===== src/rtl/risc_spm_pkg.sv =====
// Shared definitions for the RISC stored-program machine: opcodes, sequencer
// states, bus select codes and the register-load decode helper.
package risc_spm_pkg;

  localparam int WORD_WIDTH = 8;

  localparam logic [3:0] OP_NOP = 4'd0;
  localparam logic [3:0] OP_ADD = 4'd1;
  localparam logic [3:0] OP_SUB = 4'd2;
  localparam logic [3:0] OP_AND = 4'd3;
  localparam logic [3:0] OP_NOT = 4'd4;
  localparam logic [3:0] OP_RD  = 4'd5;
  localparam logic [3:0] OP_WR  = 4'd6;
  localparam logic [3:0] OP_BR  = 4'd7;
  localparam logic [3:0] OP_BRZ = 4'd8;
  localparam logic [3:0] OP_HLT = 4'd15;

  typedef enum logic [3:0] {
    S_idle = 4'd0,
    S_fet1 = 4'd1,
    S_fet2 = 4'd2,
    S_dec  = 4'd3,
    S_ex1  = 4'd4,
    S_rd1  = 4'd5,
    S_rd2  = 4'd6,
    S_wr1  = 4'd7,
    S_wr2  = 4'd8,
    S_br1  = 4'd9,
    S_br2  = 4'd10,
    S_halt = 4'd11
  } state_t;

  localparam logic [2:0] BUS1_R0 = 3'd0;
  localparam logic [2:0] BUS1_R1 = 3'd1;
  localparam logic [2:0] BUS1_R2 = 3'd2;
  localparam logic [2:0] BUS1_R3 = 3'd3;
  localparam logic [2:0] BUS1_PC = 3'd4;

  localparam logic [1:0] BUS2_ALU  = 2'd0;
  localparam logic [1:0] BUS2_BUS1 = 2'd1;
  localparam logic [1:0] BUS2_MEM  = 2'd2;

  // One-hot general-register load mask for a 2-bit register index.
  function automatic logic [3:0] reg_load_mask(input logic [1:0] idx);
    logic [3:0] mask;
    case (idx)
      2'd0:    mask = 4'b0001;
      2'd1:    mask = 4'b0010;
      2'd2:    mask = 4'b0100;
      2'd3:    mask = 4'b1000;
      default: mask = 4'b0000;
    endcase
    return mask;
  endfunction

endpackage


===== src/rtl/control_unit.sv =====
// Instruction-sequencing FSM for the RISC stored-program machine.
// Optional macro ILLEGAL_AS_NOP_EN: opcodes 9..14 decode as NOP instead of halting.
module control_unit
  import risc_spm_pkg::*;
#(
  parameter int WORD_WIDTH = 8
) (
  input  logic                  clk,
  input  logic                  rst,
  input  logic [WORD_WIDTH-1:0] instruction,
  input  logic                  zero,
  output logic                  Load_R0,
  output logic                  Load_R1,
  output logic                  Load_R2,
  output logic                  Load_R3,
  output logic                  Load_PC,
  output logic                  Inc_PC,
  output logic                  Load_IR,
  output logic                  Load_Add_R,
  output logic                  Load_Reg_Y,
  output logic                  Load_Reg_Z,
  output logic [2:0]            Sel_Bus_1_Mux,
  output logic [1:0]            Sel_Bus_2_Mux,
  output logic                  write
);

  state_t      state_r;
  state_t      next_state_s;
  logic [3:0]  load_r_s;
  logic [3:0]  opcode_s;
  logic [1:0]  src_s;
  logic [1:0]  dest_s;

  assign opcode_s = instruction[WORD_WIDTH-1 -: 4];
  assign src_s    = instruction[3:2];
  assign dest_s   = instruction[1:0];

  assign Load_R0 = load_r_s[0];
  assign Load_R1 = load_r_s[1];
  assign Load_R2 = load_r_s[2];
  assign Load_R3 = load_r_s[3];

  // State register with synchronous active-low reset.
  always_ff @(posedge clk) begin
    if (!rst) begin
      state_r <= S_idle;
    end else begin
      state_r <= next_state_s;
    end
  end

  // Next-state and strobe decode; reset low silences every output immediately.
  always_comb begin
    next_state_s  = S_idle;
    load_r_s      = 4'b0000;
    Load_PC       = 1'b0;
    Inc_PC        = 1'b0;
    Load_IR       = 1'b0;
    Load_Add_R    = 1'b0;
    Load_Reg_Y    = 1'b0;
    Load_Reg_Z    = 1'b0;
    Sel_Bus_1_Mux = BUS1_R0;
    Sel_Bus_2_Mux = BUS2_ALU;
    write         = 1'b0;

    if (rst) begin
      case (state_r)
        S_idle: begin
          next_state_s = S_fet1;
        end
        S_fet1: begin
          Sel_Bus_1_Mux = BUS1_PC;
          Sel_Bus_2_Mux = BUS2_BUS1;
          Load_Add_R    = 1'b1;
          Inc_PC        = 1'b1;
          next_state_s  = S_fet2;
        end
        S_fet2: begin
          Sel_Bus_2_Mux = BUS2_MEM;
          Load_IR       = 1'b1;
          next_state_s  = S_dec;
        end
        S_dec: begin
          case (opcode_s)
            OP_NOP: begin
              next_state_s = S_fet1;
            end
            OP_ADD, OP_SUB, OP_AND: begin
              Sel_Bus_1_Mux = {1'b0, src_s};
              Sel_Bus_2_Mux = BUS2_BUS1;
              Load_Reg_Y    = 1'b1;
              next_state_s  = S_ex1;
            end
            OP_NOT: begin
              Sel_Bus_1_Mux = {1'b0, src_s};
              Sel_Bus_2_Mux = BUS2_ALU;
              Load_Reg_Z    = 1'b1;
              load_r_s      = reg_load_mask(dest_s);
              next_state_s  = S_fet1;
            end
            OP_RD: begin
              Sel_Bus_1_Mux = BUS1_PC;
              Sel_Bus_2_Mux = BUS2_BUS1;
              Load_Add_R    = 1'b1;
              next_state_s  = S_rd1;
            end
            OP_WR: begin
              Sel_Bus_1_Mux = BUS1_PC;
              Sel_Bus_2_Mux = BUS2_BUS1;
              Load_Add_R    = 1'b1;
              next_state_s  = S_wr1;
            end
            OP_BR: begin
              Sel_Bus_1_Mux = BUS1_PC;
              Sel_Bus_2_Mux = BUS2_BUS1;
              Load_Add_R    = 1'b1;
              next_state_s  = S_br1;
            end
            OP_BRZ: begin
              if (zero) begin
                Sel_Bus_1_Mux = BUS1_PC;
                Sel_Bus_2_Mux = BUS2_BUS1;
                Load_Add_R    = 1'b1;
                next_state_s  = S_br1;
              end else begin
                // Not taken: step the PC over the address byte.
                Inc_PC       = 1'b1;
                next_state_s = S_fet1;
              end
            end
            OP_HLT: begin
              next_state_s = S_halt;
            end
            default: begin
`ifdef ILLEGAL_AS_NOP_EN
              next_state_s = S_fet1;
`else
              next_state_s = S_halt;
`endif
            end
          endcase
        end
        S_ex1: begin
          Sel_Bus_1_Mux = {1'b0, dest_s};
          Sel_Bus_2_Mux = BUS2_ALU;
          Load_Reg_Z    = 1'b1;
          load_r_s      = reg_load_mask(dest_s);
          next_state_s  = S_fet1;
        end
        S_rd1: begin
          Sel_Bus_2_Mux = BUS2_MEM;
          Load_Add_R    = 1'b1;
          Inc_PC        = 1'b1;
          next_state_s  = S_rd2;
        end
        S_rd2: begin
          Sel_Bus_2_Mux = BUS2_MEM;
          load_r_s      = reg_load_mask(dest_s);
          next_state_s  = S_fet1;
        end
        S_wr1: begin
          Sel_Bus_2_Mux = BUS2_MEM;
          Load_Add_R    = 1'b1;
          Inc_PC        = 1'b1;
          next_state_s  = S_wr2;
        end
        S_wr2: begin
          Sel_Bus_1_Mux = {1'b0, src_s};
          write         = 1'b1;
          next_state_s  = S_fet1;
        end
        S_br1: begin
          Sel_Bus_2_Mux = BUS2_MEM;
          Load_Add_R    = 1'b1;
          next_state_s  = S_br2;
        end
        S_br2: begin
          Sel_Bus_2_Mux = BUS2_MEM;
          Load_PC       = 1'b1;
          next_state_s  = S_fet1;
        end
        S_halt: begin
          next_state_s = S_halt;
        end
        default: begin
          next_state_s = S_idle;
        end
      endcase
    end else begin
      next_state_s = S_idle;
    end
  end

endmodule


===== config.mk =====
export PLATFORM = ihp-sg13g2
export DESIGN_NAME = control_unit
export DESIGN_NICKNAME = d
export VERILOG_FILES = /design/src/rtl/risc_spm_pkg.sv /design/src/rtl/control_unit.sv
export SDC_FILE = /design/constraint.sdc
export NUM_CORES = 1
export LEC_CHECK = 0
export BUFFER_PORTS_ARGS = -buffer_cell sg13g2_buf_2
export CAP_MARGIN = 30
export CORE_AREA = 30 30 93 96
export CTS_CLUSTER_SIZE = 5
export DETAILED_ROUTE_END_ITERATION = 6
export DIE_AREA = 0 0 123 126
export GPL_ROUTABILITY_DRIVEN = 0
export GPL_TIMING_DRIVEN = 0
export PLACE_DENSITY = 0.52
export SETUP_SLACK_MARGIN = 0.15
export SLEW_MARGIN = 20
export SYNTH_ARGS = -nofsm -noshare
export SYNTH_HDL_FRONTEND = slang
export SYNTH_SLANG_ARGS = --single-unit

===== constraint.sdc =====
create_clock -name clk -period 1.2 [get_ports clk]
set_clock_uncertainty 0.05 [all_clocks]
set_input_delay 0.24 -clock clk [delete_from_list [all_inputs] [get_ports clk]]
set_output_delay 0.24 -clock clk [all_outputs]
set_load 0.01 [all_outputs]

Word level (Yosys, flattened, before mapping):

Cells that the tools add are included.

* equality and inequality tests: 22
* muxes and demuxes: 35
* reduce and logical (&&, ||, !) cells: 13

Operators by type and width (count)
* == test 4 x 3 -> 1 bit (second input constant): 8
* case mux 4 bit (8 select lines): 1
* case mux 4 bit (6 select lines): 1
* == test 4 bit (second input constant): 5
* two-way mux 1 bit: 17
* == test 4 x 2 -> 1 bit (second input constant): 4
* case mux 4 bit (4 select lines): 1
* two-way mux 4 bit: 3
* case mux 3 bit (4 select lines): 1
* OR reduction 6 bit: 2
* case mux 1 bit (2 select lines): 5
* case mux 3 bit (3 select lines): 1
* OR reduction 3 bit: 3
* == test 4 x 1 -> 1 bit (second input constant): 2
* zero test 4 bit: 2
* case mux 4 bit (2 select lines): 1
* OR reduction 4 bit: 2
* two-way mux 3 bit: 2
* case mux 2 bit (3 select lines): 1
* OR reduction 5 bit: 1
* == test 2 bit (second input constant): 2
* OR reduction 2 bit: 2
* == test 2 x 1 -> 1 bit (second input constant): 1
* zero test 2 bit: 1
* two-way mux 2 bit: 1

* bits in registers: 4
* input bits: 11
* output and inout port bits: 16
* logic and storage cells: 71

Logic depth before layout (Yosys ltp):

Gate-level depths: netlist of run 1.

* word-level depth: 5
* gate-level depth with buffers: 5
* depth with buffers taken out: 4

Worst setup path before layout of run 1:

No wires, ideal clock.

* path type: register -> output
* start point: register state_r[0]
* end point: output Load_R0
* arrival time: 0.815 ns
* required time: 0.910 ns
* path slack: 0.095 ns
* cell stages (with the launch flop): 6
* buffers on the path: 1
* cell sequence: dfrbpq_1 buf_8 nor2b_2 nand4_1 and2_2 nor4_1

* word-level cells in the longest chain between the ends: 4
* elaborated cells on any way between the ends: 6
* classes of those cells: 3 x eq/ne; 2 x mux; 1 x reduce/logical

Ends and longest elaborated chain
* start: declaration: line control_unit.sv:27 `state_t state_r;`
* start signal: assignment: line control_unit.sv:46 `state_r <= S_idle;`
* start signal: assignment: line control_unit.sv:48 `state_r <= next_state_s;`
* == test 4 x 3 -> 1 bit: line control_unit.sv:67 `case (state_r)`
* OR reduction 2 bit (no source line)
* case mux 4 bit (2 select lines) *: line control_unit.sv:67
* two-way mux 4 bit *: line control_unit.sv:66 `if (rst) begin`
* end: declaration: line control_unit.sv:12 `output logic Load_R0,`

Mark *: on every way between the ends. The rest lies on a longest branch, timed or not.

Worst setup path after layout of run 1:

* start point: register state_r[0]
* end point: output Load_R2

* word-level cells in the longest chain between the ends: 4
* elaborated cells on any way between the ends: 6
* classes of those cells: 3 x eq/ne; 2 x mux; 1 x reduce/logical

Ends and longest elaborated chain
* == test 4 x 3 -> 1 bit: line control_unit.sv:67
* OR reduction 2 bit (no source line)
* case mux 4 bit (2 select lines) *: line control_unit.sv:67
* two-way mux 4 bit *: line control_unit.sv:66
* end: declaration: line control_unit.sv:14 `output logic Load_R2,`

Marks and branches as above.

==> out/summary.txt, run 1 <==
======================================================================================
Sequential fraction of design power .....................................        42.1%
Share of synthesized area occupied by flip-flops and latches ............        18.5%
Area enclosed by the die boundary .......................................   15500 um^2
P_leak ..................................................................       150 nW
Routed wirelength normalized by instance count ..........................      23.4 um
CTS tree ................................................................        built
R2R depth ...............................................................            7
Capture point of the worst reg-to-reg path ..............................   state_r[1]
Height of the die .......................................................       126 um
Metal2 WL ...............................................................      1.86 mm
Worst Max-Slew Pin Slew .................................................     0.185 ns
Synth Register Bits .....................................................            4
Core footprint ..........................................................    4010 um^2
Max Root-Sink Buffers ...................................................            2
Result of the run ....................................................... finished with violations
Number of nets in the finished design ...................................          156
Power density normalized to cell area ...................................  287 nW/um^2
Setup repair after global routing missed its margin .....................         true
Metal4 Wirelength .......................................................         4 um
Share of total power in combinational logic .............................        41.5%
Highest routed layer ....................................................       Metal4
Port Buffers ............................................................           26
Cell Area, Placed .......................................................    1400 um^2
Detail Placement HPWL ...................................................      2.67 mm
Layout area overhead ....................................................        56.8%
Cell total after placement ..............................................          128
Fin worst setup slack ...................................................    -0.141 ns
Portion of synthesized cell area occupied by the leading cell type ......        18.5%
Number of antenna violations at the first check in global routing .......            0
Largest Register ........................................................      state_r
Period Utilization, post-route ..........................................         112%
Detailed-route vias per instance ........................................         5.37
Iteration-0 DRC Markers .................................................           34
Clock slew at the register clock pins of the worst setup and hold paths .      0.03 ns
PnR Total Power .........................................................       476 uW
Largest fanout of any net on the critical path ..........................            4
Highest-count cells in the layout ignoring fill and taps ................ sg13g2_buf_2 (32), sg13g2_buf_1 (11), sg13g2_inv_1 (8), sg13g2_nand2b_1 (7), sg13g2_or2_1 (7)
Pins Over Slew Limit ....................................................            0
Netlist area before placement ...........................................    1060 um^2
Switching power as a share of total power ...............................        27.3%
Relative slew slack .....................................................        92.6%
Worst setup startpoint ..................................................   state_r[0]
Worst Setup Slack post-DPL ..............................................    -0.197 ns
Number of antenna cells inserted ........................................            0
Max-fanout violation count ..............................................            0
N_taps ..................................................................            0
Violated checks ......................................................... setup timing
I/O pin count ...........................................................           27
Setup CP Type ...........................................................   reg -> out
Maximum number of pins on one net before global-route repair ............            9
Max frequency ...........................................................    0.746 GHz
Number of global-route vias before repair ...............................          804
Num CTS Buffers .........................................................            3
Reg2reg start ...........................................................   state_r[0]
Max cap viols ...........................................................            0
Final global-route overflow total .......................................            0
Setup violators final ...................................................           13
Global-route wire length before repair ..................................      5.09 mm
Final routed wirelength across all metal layers .........................      3.35 mm
Destination of the critical timing path .................................      Load_R2
Post-DRT Antenna Nets ...................................................            0
Buffer cell driving the clock tree root ................................. sg13g2_buf_2
Design Area, Final ......................................................    1660 um^2
Reg-to-reg setup timing slack ...........................................      0.24 ns
Number of distinct library cells after synthesis ........................           27
Average cell area after synthesis .......................................    11.3 um^2
Most frequently used flop master after synthesis ........................ sg13g2_dfrbpq_1
Metal3 layer wire length in the routed design ...........................      1.49 mm
Count of final hold-check violations ....................................            0
Starting utilization of the core area ...................................        26.4%
H-Tree Level Count ......................................................            1
Hold-fix buffer count after cts .........................................            0
Share of final-layout standard cells stronger than drive strength 1 .....        42.7%
Total vias in the final route ...........................................          768
Internal power of the cells .............................................       346 uW
Hold Path Class .........................................................    in -> reg
Critical path data arrival time .........................................      1.05 ns
Post-synth top area cell ................................................ sg13g2_dfrbpq_1
Tmin final ..............................................................      1.34 ns
Most common cell after layout, fill and taps aside ...................... sg13g2_buf_2
Number of detailed-route iterations in the first pass ...................            3
Total routing resource utilization after global routing .................        2.89%
Die Wd ..................................................................       123 um
Post-route DRC ..........................................................            0
Max FFs per register ....................................................            4
Clock latency on the worst-skew pair ....................................      0.13 ns
Peak VDD IR .............................................................      1090 uV
Switching pwr ...........................................................       130 uW
# clock sinks ...........................................................            4
Worst Hold Slack ........................................................     0.261 ns
FP Rows .................................................................           17
Largest cells by area after synthesis ................................... sg13g2_dfrbpq_1 (18%), sg13g2_nor2b_1 (6.9%), sg13g2_nor4_1 (6.2%)
Yosys synthesis warning count ...........................................            1
Final cell count without fillers ........................................          143
Cells after synthesis ...................................................           94
Largest regs ............................................................  state_r (4)
Kind of end point of the critical path ..................................   output pin
Worst endpoint required time ............................................      0.91 ns
Sort of element at the start of the critical path .......................    flip-flop
Clock group share of total power ........................................        16.4%
======================================================================================
## cells by family after synthesis
kind of cell / Yosys count / synth area share [%]
other cells: 1 / 0.685
buf+inv: 13 / 9.76
simple gates: 53 / 46.8
compound gates: 21 / 21.2
flops: 4 / 18.5
mux: 1 / 1.71
xor+xnor: 1 / 1.37
## final cells by class
cell class,instances,area (um^2)
fillers,290,2350
multi-input cells,76,842
repair buffers,43,441
flip-flops and latches,4,203
plain buffers,5,76.2
inverters,8,43.5
tie cells,4,29.0
clock buffers,3,27.2
## cell usage after synthesis, drive strengths merged (2+ instances only)
library cell	count
a21oi	7
dfrbpq	4
a21o	2
nor2b	10
nor4	6
a22oi	3
nand4	2
o21ai	5
nand2	6
or2	7
buf	5
nand2b	7
and3	2
nor2	7
a221oi	4
inv	8
nand3	3
## power groups by stage
stage	clock network, mW	logic, mW	registers [mW]
floorplan	0	0.100	0.197
global placement	0	0.148	0.199
detailed placement	0	0.154	0.199
CTS	0.0812	0.185	0.198
global route	0.0913	0.216	0.202
finish	0.0781	0.198	0.201
## layer usage
metal | vias to the layer above | global-route usage, %
Metal1 | 423 | -
Metal2 | 341 | 6.96
Metal3 | 4 | 4.84
Metal4 | 0 | 0
Metal5 | - | 0
## worst min-delay path by stage
stage | start | to | cells after the start
2_1_floorplan | state_r[0] | state_r[0] | 2
3_3_place_gp | state_r[0] | state_r[0] | 2
3_5_place_dp | state_r[2] | state_r[2] | 3
4_1_cts | rst | state_r[3] | 3
5_1_grt | rst | state_r[3] | 3
6_report | rst | state_r[3] | 3
## critical path, cell delays in order (launching register included)
cell and delay, ns:
sg13g2_dfrbpq_2 0.18, sg13g2_buf_8 0.07, sg13g2_buf_16 0.06, sg13g2_nor2b_2 0.10
sg13g2_nand4_1 0.13, sg13g2_and2_2 0.15, sg13g2_nor4_2 0.11, sg13g2_buf_2 0.12
## repair_timing
action | 4_1_cts | 5_1_grt
endpoints found under the setup margin | 16 | 17
pin swaps | 7 | 8
setup buffers | 7 | 5
gates resized for setup | 18 | 10
## through the flow
step | setup TNS, ns | util (%)
4_1_cts | -1.32 | 39.6
5_1_grt | -2.31 | 41.4
6_report | -1.16 | 41.4
3_3_place_gp | -0.454 | 33.9
3_5_place_dp | -1.13 | 34.8
2_1_floorplan | 0 | -
Power figures use the tool's default switching activity.
==> run 2, diff against run 1 <==
- CORE_AREA: 30 30 93 96 -> 18 18 81 84
- DIE_AREA: 0 0 123 126 -> 0 0 99 102
- SKIP_LAST_GASP: not set -> 1
==> out/summary.txt, run 2 (same netlist as run 1, synthesis figures left out) <==
======================================================================================
Fin worst setup slack ...................................................    -0.165 ns   -0.0246 ns
Number of fill cells ....................................................          281   -3.1%
Setup repair after global routing missed its margin .....................         true
Clock latency on the worst-skew pair ....................................      0.13 ns   about the same
Final global-route overflow total .......................................            0   unchanged
Kind of end point of the critical path ..................................   output pin
Metal3 layer wire length in the routed design ...........................      1.29 mm   -14%
Slowest-stage cell, CP .................................................. sg13g2_dfrbpq_1
Reg-to-reg setup timing slack ...........................................      0.17 ns   -0.07 ns
Worst-case hold path end point ..........................................   state_r[3]
Routed wirelength normalized by instance count ..........................      20.6 um   -12%
Share of total power in combinational logic .............................        41.0%   -0.5 points
Period Utilization, post-route ..........................................         114%   +2.0 points
Largest regs ............................................................  state_r (4)
Number of antenna violations at the first check in global routing .......            0   unchanged
Worst Max-Slew Pin Slew .................................................     0.197 ns   +0.0119 ns
HP Start ................................................................          rst
H-Tree Level Count ......................................................            1   unchanged
Share of final-layout standard cells stronger than drive strength 1 .....        38.6%   -4.0 points
Clock slew at the register clock pins of the worst setup and hold paths .      0.03 ns   about the same
Die Wd ..................................................................        99 um   -20%
Setup violators final ...................................................           14   +1
FP Rows .................................................................           17   unchanged
Hold-fix buffer count after cts .........................................            0   unchanged
Max FFs per register ....................................................            4   unchanged
Worst Hold Slack ........................................................     0.267 ns   +0.00591 ns
Clock group share of total power ........................................        16.9%   +0.5 points
Max cap viols ...........................................................            0   unchanged
Reg2reg start ...........................................................   state_r[0]
Port Buffers ............................................................           26   unchanged
Count of final hold-check violations ....................................            0   unchanged
Switching power as a share of total power ...............................        27.4%   +0.10 points
R2R depth ...............................................................            8   +1
Layout area overhead ....................................................        54.8%
Crit path buf inv count .................................................            4   +1
Max-fanout violation count ..............................................            0   unchanged
Metal4 Wirelength .......................................................        52 um   +1200%
Result of the run ....................................................... finished with violations
Tmin final ..............................................................      1.37 ns   +0.0246 ns
Highest-count cells in the layout ignoring fill and taps ................ sg13g2_buf_2 (33), sg13g2_buf_1 (14), sg13g2_inv_1 (8), sg13g2_nand2b_1 (7), sg13g2_or2_1 (7)
Pins Over Slew Limit ....................................................            0   unchanged
Critical path data arrival time .........................................      1.08 ns   +0.03 ns
Hold Path Class .........................................................    in -> reg
Most common cell after layout, fill and taps aside ...................... sg13g2_buf_2
Post-DRT Antenna Nets ...................................................            0   unchanged
Largest fanout of any net on the critical path ..........................            4   unchanged
Maximum number of pins on one net before global-route repair ............            9   unchanged
Metal4 GRT Util .........................................................           0%   unchanged
Max Root-Sink Buffers ...................................................            2   unchanged
Setup CP Type ...........................................................   reg -> out
Worst endpoint required time ............................................      0.91 ns   about the same
Max frequency ...........................................................    0.732 GHz   -1.8%
Multi-input logic area ..................................................     831 um^2   -1.3%
Detailed-route vias per instance ........................................         5.38   +0.16%
Worst hold stages .......................................................            3   unchanged
Peak VDD IR .............................................................      1430 uV   +31%
Total vias in the final route ...........................................          780   +1.6%
Violated checks ......................................................... setup timing
Sequential cell area ....................................................     200 um^2   -1.8%
Layer with the highest usage after global routing .......................       Metal2
N_taps ..................................................................            0   unchanged
Number of detailed-route iterations in the first pass ...................            4   +1
Global-route wire length before repair ..................................      4.74 mm   -6.9%
# clock sinks ...........................................................            4   unchanged
Sequential fraction of design power .....................................        42.1%   about the same
Detail Placement HPWL ...................................................      2.30 mm   -14%
PnR Total Power .........................................................       472 uW   -1.0%
Critical path's top delay family ........................................ simple AND/OR/NAND/NOR gates
Height of the die .......................................................       102 um   -19%
Total routing resource utilization after global routing .................        4.18%   +1.3 points
Final routed wirelength across all metal layers .........................      2.99 mm   -11%
Number of antenna cells inserted ........................................            0   unchanged
P_leak ..................................................................       154 nW   +2.2%
Relative slew slack .....................................................        92.2%   -0.48 points
Num CTS Buffers .........................................................            3   unchanged
I/O pin count ...........................................................           27   unchanged
Starting utilization of the core area ...................................        26.4%   unchanged
Number of nets in the finished design ...................................          158   +1.3%
Number of global-route vias before repair ...............................          788   -2.0%
Largest Register ........................................................      state_r
Capture point of the worst reg-to-reg path ..............................   state_r[2]
Global Route Metal2 Usage ...............................................        10.8%   +3.8 points
Internal power of the cells .............................................       342 uW   -1.2%
Metal2 WL ...............................................................      1.65 mm   -11%
Metal3 global-route usage ...............................................        6.39%   +1.6 points
Post-route DRC ..........................................................            0   unchanged
Buffer cell driving the clock tree root ................................. sg13g2_buf_2
Largest incremental delay on the critical path ..........................      0.18 ns   about the same
Sequence of cells on the critical path .................................. buf_8 > buf_16 > nor2b_2 > nand4_1 > and2_2 > buf_1 > nor4_2 > buf_2
Power density normalized to cell area ...................................  288 nW/um^2   +0.28%
CTS tree ................................................................        built
Core footprint ..........................................................    4010 um^2   unchanged
Iteration-0 DRC Markers .................................................           48   +41%
Sort of element at the start of the critical path .......................    flip-flop
Switching pwr ...........................................................       129 uW   -0.65%
Area enclosed by the die boundary .......................................   10100 um^2   -35%
======================================================================================
-- run 2: cell count changes in the layout (fill, tap and decap cells not counted), moves of 2 or more --
cell / previous run / this run
sg13g2_buf_1: 11 / 14
sg13g2_dfrbpq_2: 4 / 2
sg13g2_a21oi_1: 4 / 6
sg13g2_dfrbpq_1: 0 / 2
sg13g2_a21oi_2: 3 / 1
-- run 2: stage by stage --
stage	util (%)	setup slack, ns	cells	TNS [ns]	cell area, um^2
floorplan	-	0.141	97	0	1120
global placement	33.9	-0.0670	123	-0.420	1360
detailed placement	34.8	-0.190	128	-1.05	1400
CTS	39.2	-0.182	138	-1.23	1570
global route	40.9	-0.261	145	-2.55	1640
finish	40.9	-0.165	145	-1.34	1640
-- run 2: routing by layer --
metal   vias up  part of all wire, %
Metal2      345                   55
Metal5        -                    0
Metal4        0                  1.7
Metal1      427                    -
Metal3        8                   43
-- run 2: worst max path at each step --
stage	startpoint	endpoint	slack, ns	cells past startpoint
global placement	instruction[4]	Load_R0	-0.07	6
global route	state_r[0]	Load_R2	-0.26	8
finish	state_r[0]	Load_R3	-0.17	8
floorplan	state_r[0]	Load_R0	0.14	5
CTS	state_r[0]	Load_R1	-0.18	7
detailed placement	instruction[6]	Sel_Bus_1_Mux[0]	-0.19	7
-- run 2: area by class of cell --
type | count | share of cell area, %
multi-input cells | 76 | 50.7
repair buffers | 45 | 27.3
flip-flops and latches | 4 | 12.2
plain buffers | 5 | 3.76
inverters | 8 | 2.65
tie cells | 4 | 1.77
clock buffers | 3 | 1.66
-- run 2: power groups by stage --
stage	sequential (mW)	combinational (mW)	clock, mW
floorplan	0.197	0.100	0
global placement	0.199	0.147	0
detailed placement	0.199	0.152	0
CTS	0.197	0.182	0.0829
global route	0.199	0.212	0.0905
finish	0.199	0.193	0.0798
-- run 2: worst reg2reg max path, delay by kind of cell (launching register included) --
kind            cells  stage delay, ns
simple gates        2            0.22
compound gates      1            0.06
buf+inv             5            0.39
flops               1            0.18
-- run 2: timing repair --
item	in CTS	in global routing
pin swaps	7	4
setup buffers	7	7
gates resized for setup	16	4
endpoints found under the setup margin	16	16
gates cloned	0	0
==> run 3, diff against run 2 <==
- CELL_PAD_IN_SITES_DETAIL_PLACEMENT: not set -> 0
- CELL_PAD_IN_SITES_GLOBAL_PLACEMENT: not set -> 1
- PLACE_DENSITY: 0.52 -> 0.68
==> out/summary.txt, run 3 (same netlist as run 1, synthesis figures left out) <==
======================================================================================
Crit path buf inv count .................................................            3   -1
Number of detailed-route iterations in the first pass ...................            4   unchanged
Period Utilization, post-route ..........................................         113%   -1.1 points
Number of antenna violations at the first check in global routing .......            0   unchanged
FP Rows .................................................................           17   unchanged
Critical path data arrival time .........................................      1.06 ns   -0.02 ns
Largest Register ........................................................      state_r
Area enclosed by the die boundary .......................................   10100 um^2   unchanged
Max FFs per register ....................................................            4   unchanged
Final global-route overflow total .......................................            0   unchanged
Height of the die .......................................................       102 um   unchanged
Detail Placement HPWL ...................................................      2.47 mm   +7.7%
I/O pin count ...........................................................           27   unchanged
Tmin final ..............................................................      1.35 ns   -0.0133 ns
Max frequency ...........................................................    0.740 GHz   +0.98%
Layout area overhead ....................................................        62.2%
Post-DRT Antenna Nets ...................................................            0   unchanged
Maximum number of pins on one net before global-route repair ............            9   unchanged
H-Tree Level Count ......................................................            1   unchanged
Number of fill cells ....................................................          275   -2.1%
Max Root-Sink Buffers ...................................................            2   unchanged
Global-route wire length before repair ..................................      4.87 mm   +2.7%
Total vias in the final route ...........................................          799   +2.4%
Iteration-0 DRC Markers .................................................           48   unchanged
Setup CP Type ...........................................................   reg -> out
Largest incremental delay on the critical path ..........................      0.18 ns   about the same
Post-route DRC ..........................................................            0   unchanged
Largest regs ............................................................  state_r (4)
Number of nets in the finished design ...................................          159   +0.63%
Clock latency on the worst-skew pair ....................................      0.13 ns   about the same
Detailed-route vias per instance ........................................         5.47   +1.7%
Die Wd ..................................................................        99 um   unchanged
Num CTS Buffers .........................................................            3   unchanged
Result of the run ....................................................... finished with violations
Pins Over Slew Limit ....................................................            0   unchanged
N_taps ..................................................................            0   unchanged
Setup violators final ...................................................           16   +2
Worst Max-Slew Pin Slew .................................................     0.196 ns   -0.00107 ns
Highest-count cells in the layout ignoring fill and taps ................ sg13g2_buf_2 (31), sg13g2_buf_1 (13), sg13g2_inv_1 (8), sg13g2_nand2b_1 (7), sg13g2_or2_1 (7)
Design Area, Final ......................................................    1720 um^2   +4.8%
Core footprint ..........................................................    4010 um^2   unchanged
Hold Path Class .........................................................    in -> reg
Clock slew at the register clock pins of the worst setup and hold paths .      0.03 ns   about the same
Sequence of cells on the critical path .................................. buf_8 > buf_16 > nor2b_2 > nand4_1 > and2_2 > nor4_2 > buf_2
Fin worst setup slack ...................................................    -0.152 ns   +0.0133 ns
Number of global-route vias before repair ...............................          810   +2.8%
Hold-fix buffer count after cts .........................................            0   unchanged
Final routed wirelength across all metal layers .........................      3.04 mm   +1.8%
Peak VDD IR .............................................................      2860 uV   +99%
Cell Area, Placed .......................................................    1400 um^2   unchanged
Max cap viols ...........................................................            0   unchanged
Max-fanout violation count ..............................................            0   unchanged
Largest fanout of any net on the critical path ..........................            4   unchanged
Port Buffers ............................................................           26   unchanged
Count of final hold-check violations ....................................            0   unchanged
Most common cell after layout, fill and taps aside ...................... sg13g2_buf_2
Violated checks ......................................................... setup timing
Slowest-stage cell, CP .................................................. sg13g2_dfrbpq_1
Routed wirelength normalized by instance count ..........................      20.8 um   +1.1%
Worst endpoint required time ............................................      0.91 ns   about the same
Critical path's top delay family ........................................ simple AND/OR/NAND/NOR gates
Setup repair after global routing missed its margin .....................         true
Sort of element at the start of the critical path .......................    flip-flop
CTS tree ................................................................        built
Buffer cell driving the clock tree root ................................. sg13g2_buf_2
Starting utilization of the core area ...................................        26.4%   unchanged
Kind of end point of the critical path ..................................   output pin
Share of final-layout standard cells stronger than drive strength 1 .....        41.1%   +2.5 points
# clock sinks ...........................................................            4   unchanged
Relative slew slack .....................................................        92.2%   about the same
PnR Total Power .........................................................       489 uW   +3.8%
Number of antenna cells inserted ........................................            0   unchanged
P_leak ..................................................................       152 nW   -0.74%
Total routing resource utilization after global routing .................        4.26%   +0.073 points
Power density normalized to cell area ...................................  285 nW/um^2   -0.91%
======================================================================================
==> run 3: cell types whose count changed in the layout (fill, tap and decap cells not counted), sizes merged <==
cell	change
buf	+1
==> run 3: worst reg2reg max path, stage delays in order, from the launching register on <==
cell and delay, ns:
sg13g2_dfrbpq_1 0.18, sg13g2_buf_8 0.08, sg13g2_buf_1 0.08, sg13g2_buf_8 0.08, sg13g2_buf_8 0.06, sg13g2_nor2b_2 0.11, sg13g2_buf_1 0.07, sg13g2_nand3_1 0.08
sg13g2_a21oi_1 0.08
==> run 3: final cells by class <==
cell class	count	area [um^2]	share of cell area [%]
inverters	8	43.5	2.53
multi-input cells	76	838	48.8
plain buffers	5	76.2	4.44
clock buffers	3	27.2	1.58
flip-flops and latches	4	201	11.7
repair buffers	46	503	29.3
tie cells	4	29.0	1.69
==> run 3: worst paths after layout <==
| path | startpoint | to | slack (ns) | cells after the start |
|---|---|---|---|---|
| setup / recovery | state_r[0] | Load_R2 | -0.15 | 7 |
| hold / removal | rst | state_r[3] | 0.26 | 3 |
| setup reg to reg | state_r[0] | state_r[1] | 0.20 | 8 |
| hold reg to reg | state_r[1] | state_r[0] | 0.40 | 3 |
==> run 3: power by group <==
group / switching (mW) / total (mW) / internal [mW]
sequential: 0.00595 / 0.199 / 0.193
combinational: 0.0943 / 0.211 / 0.116
clock: 0.0314 / 0.0802 / 0.0487
total: 0.132 / 0.489 / 0.358
==> run 3: repair_timing <==
item	4_1_cts	5_1_grt
pin swaps	11	4
setup endpoints to repair	16	17
cloned	0	0
setup buffers	9	6
resized for setup	24	5
==> run 3: per-stage QoR <==
stage	hold slack, ns	std cells	worst slack, ns	TNS, ns	util [%]
floorplan	0.294	97	0.141	0	-
global placement	0.322	123	-0.0892	-0.517	33.9
detailed placement	0.370	128	-0.214	-1.39	34.8
CTS	0.263	140	-0.189	-1.20	40.8
global route	0.271	146	-0.246	-2.79	42.9
finish	0.263	146	-0.152	-1.55	42.9
==> run 3: metal layers <==
layer | routed length, um | GRT usage, %
Metal3 | 1520 | 7.17
Metal5 | 0 | 0
Metal4 | 63 | 0
Metal2 | 1450 | 10.1
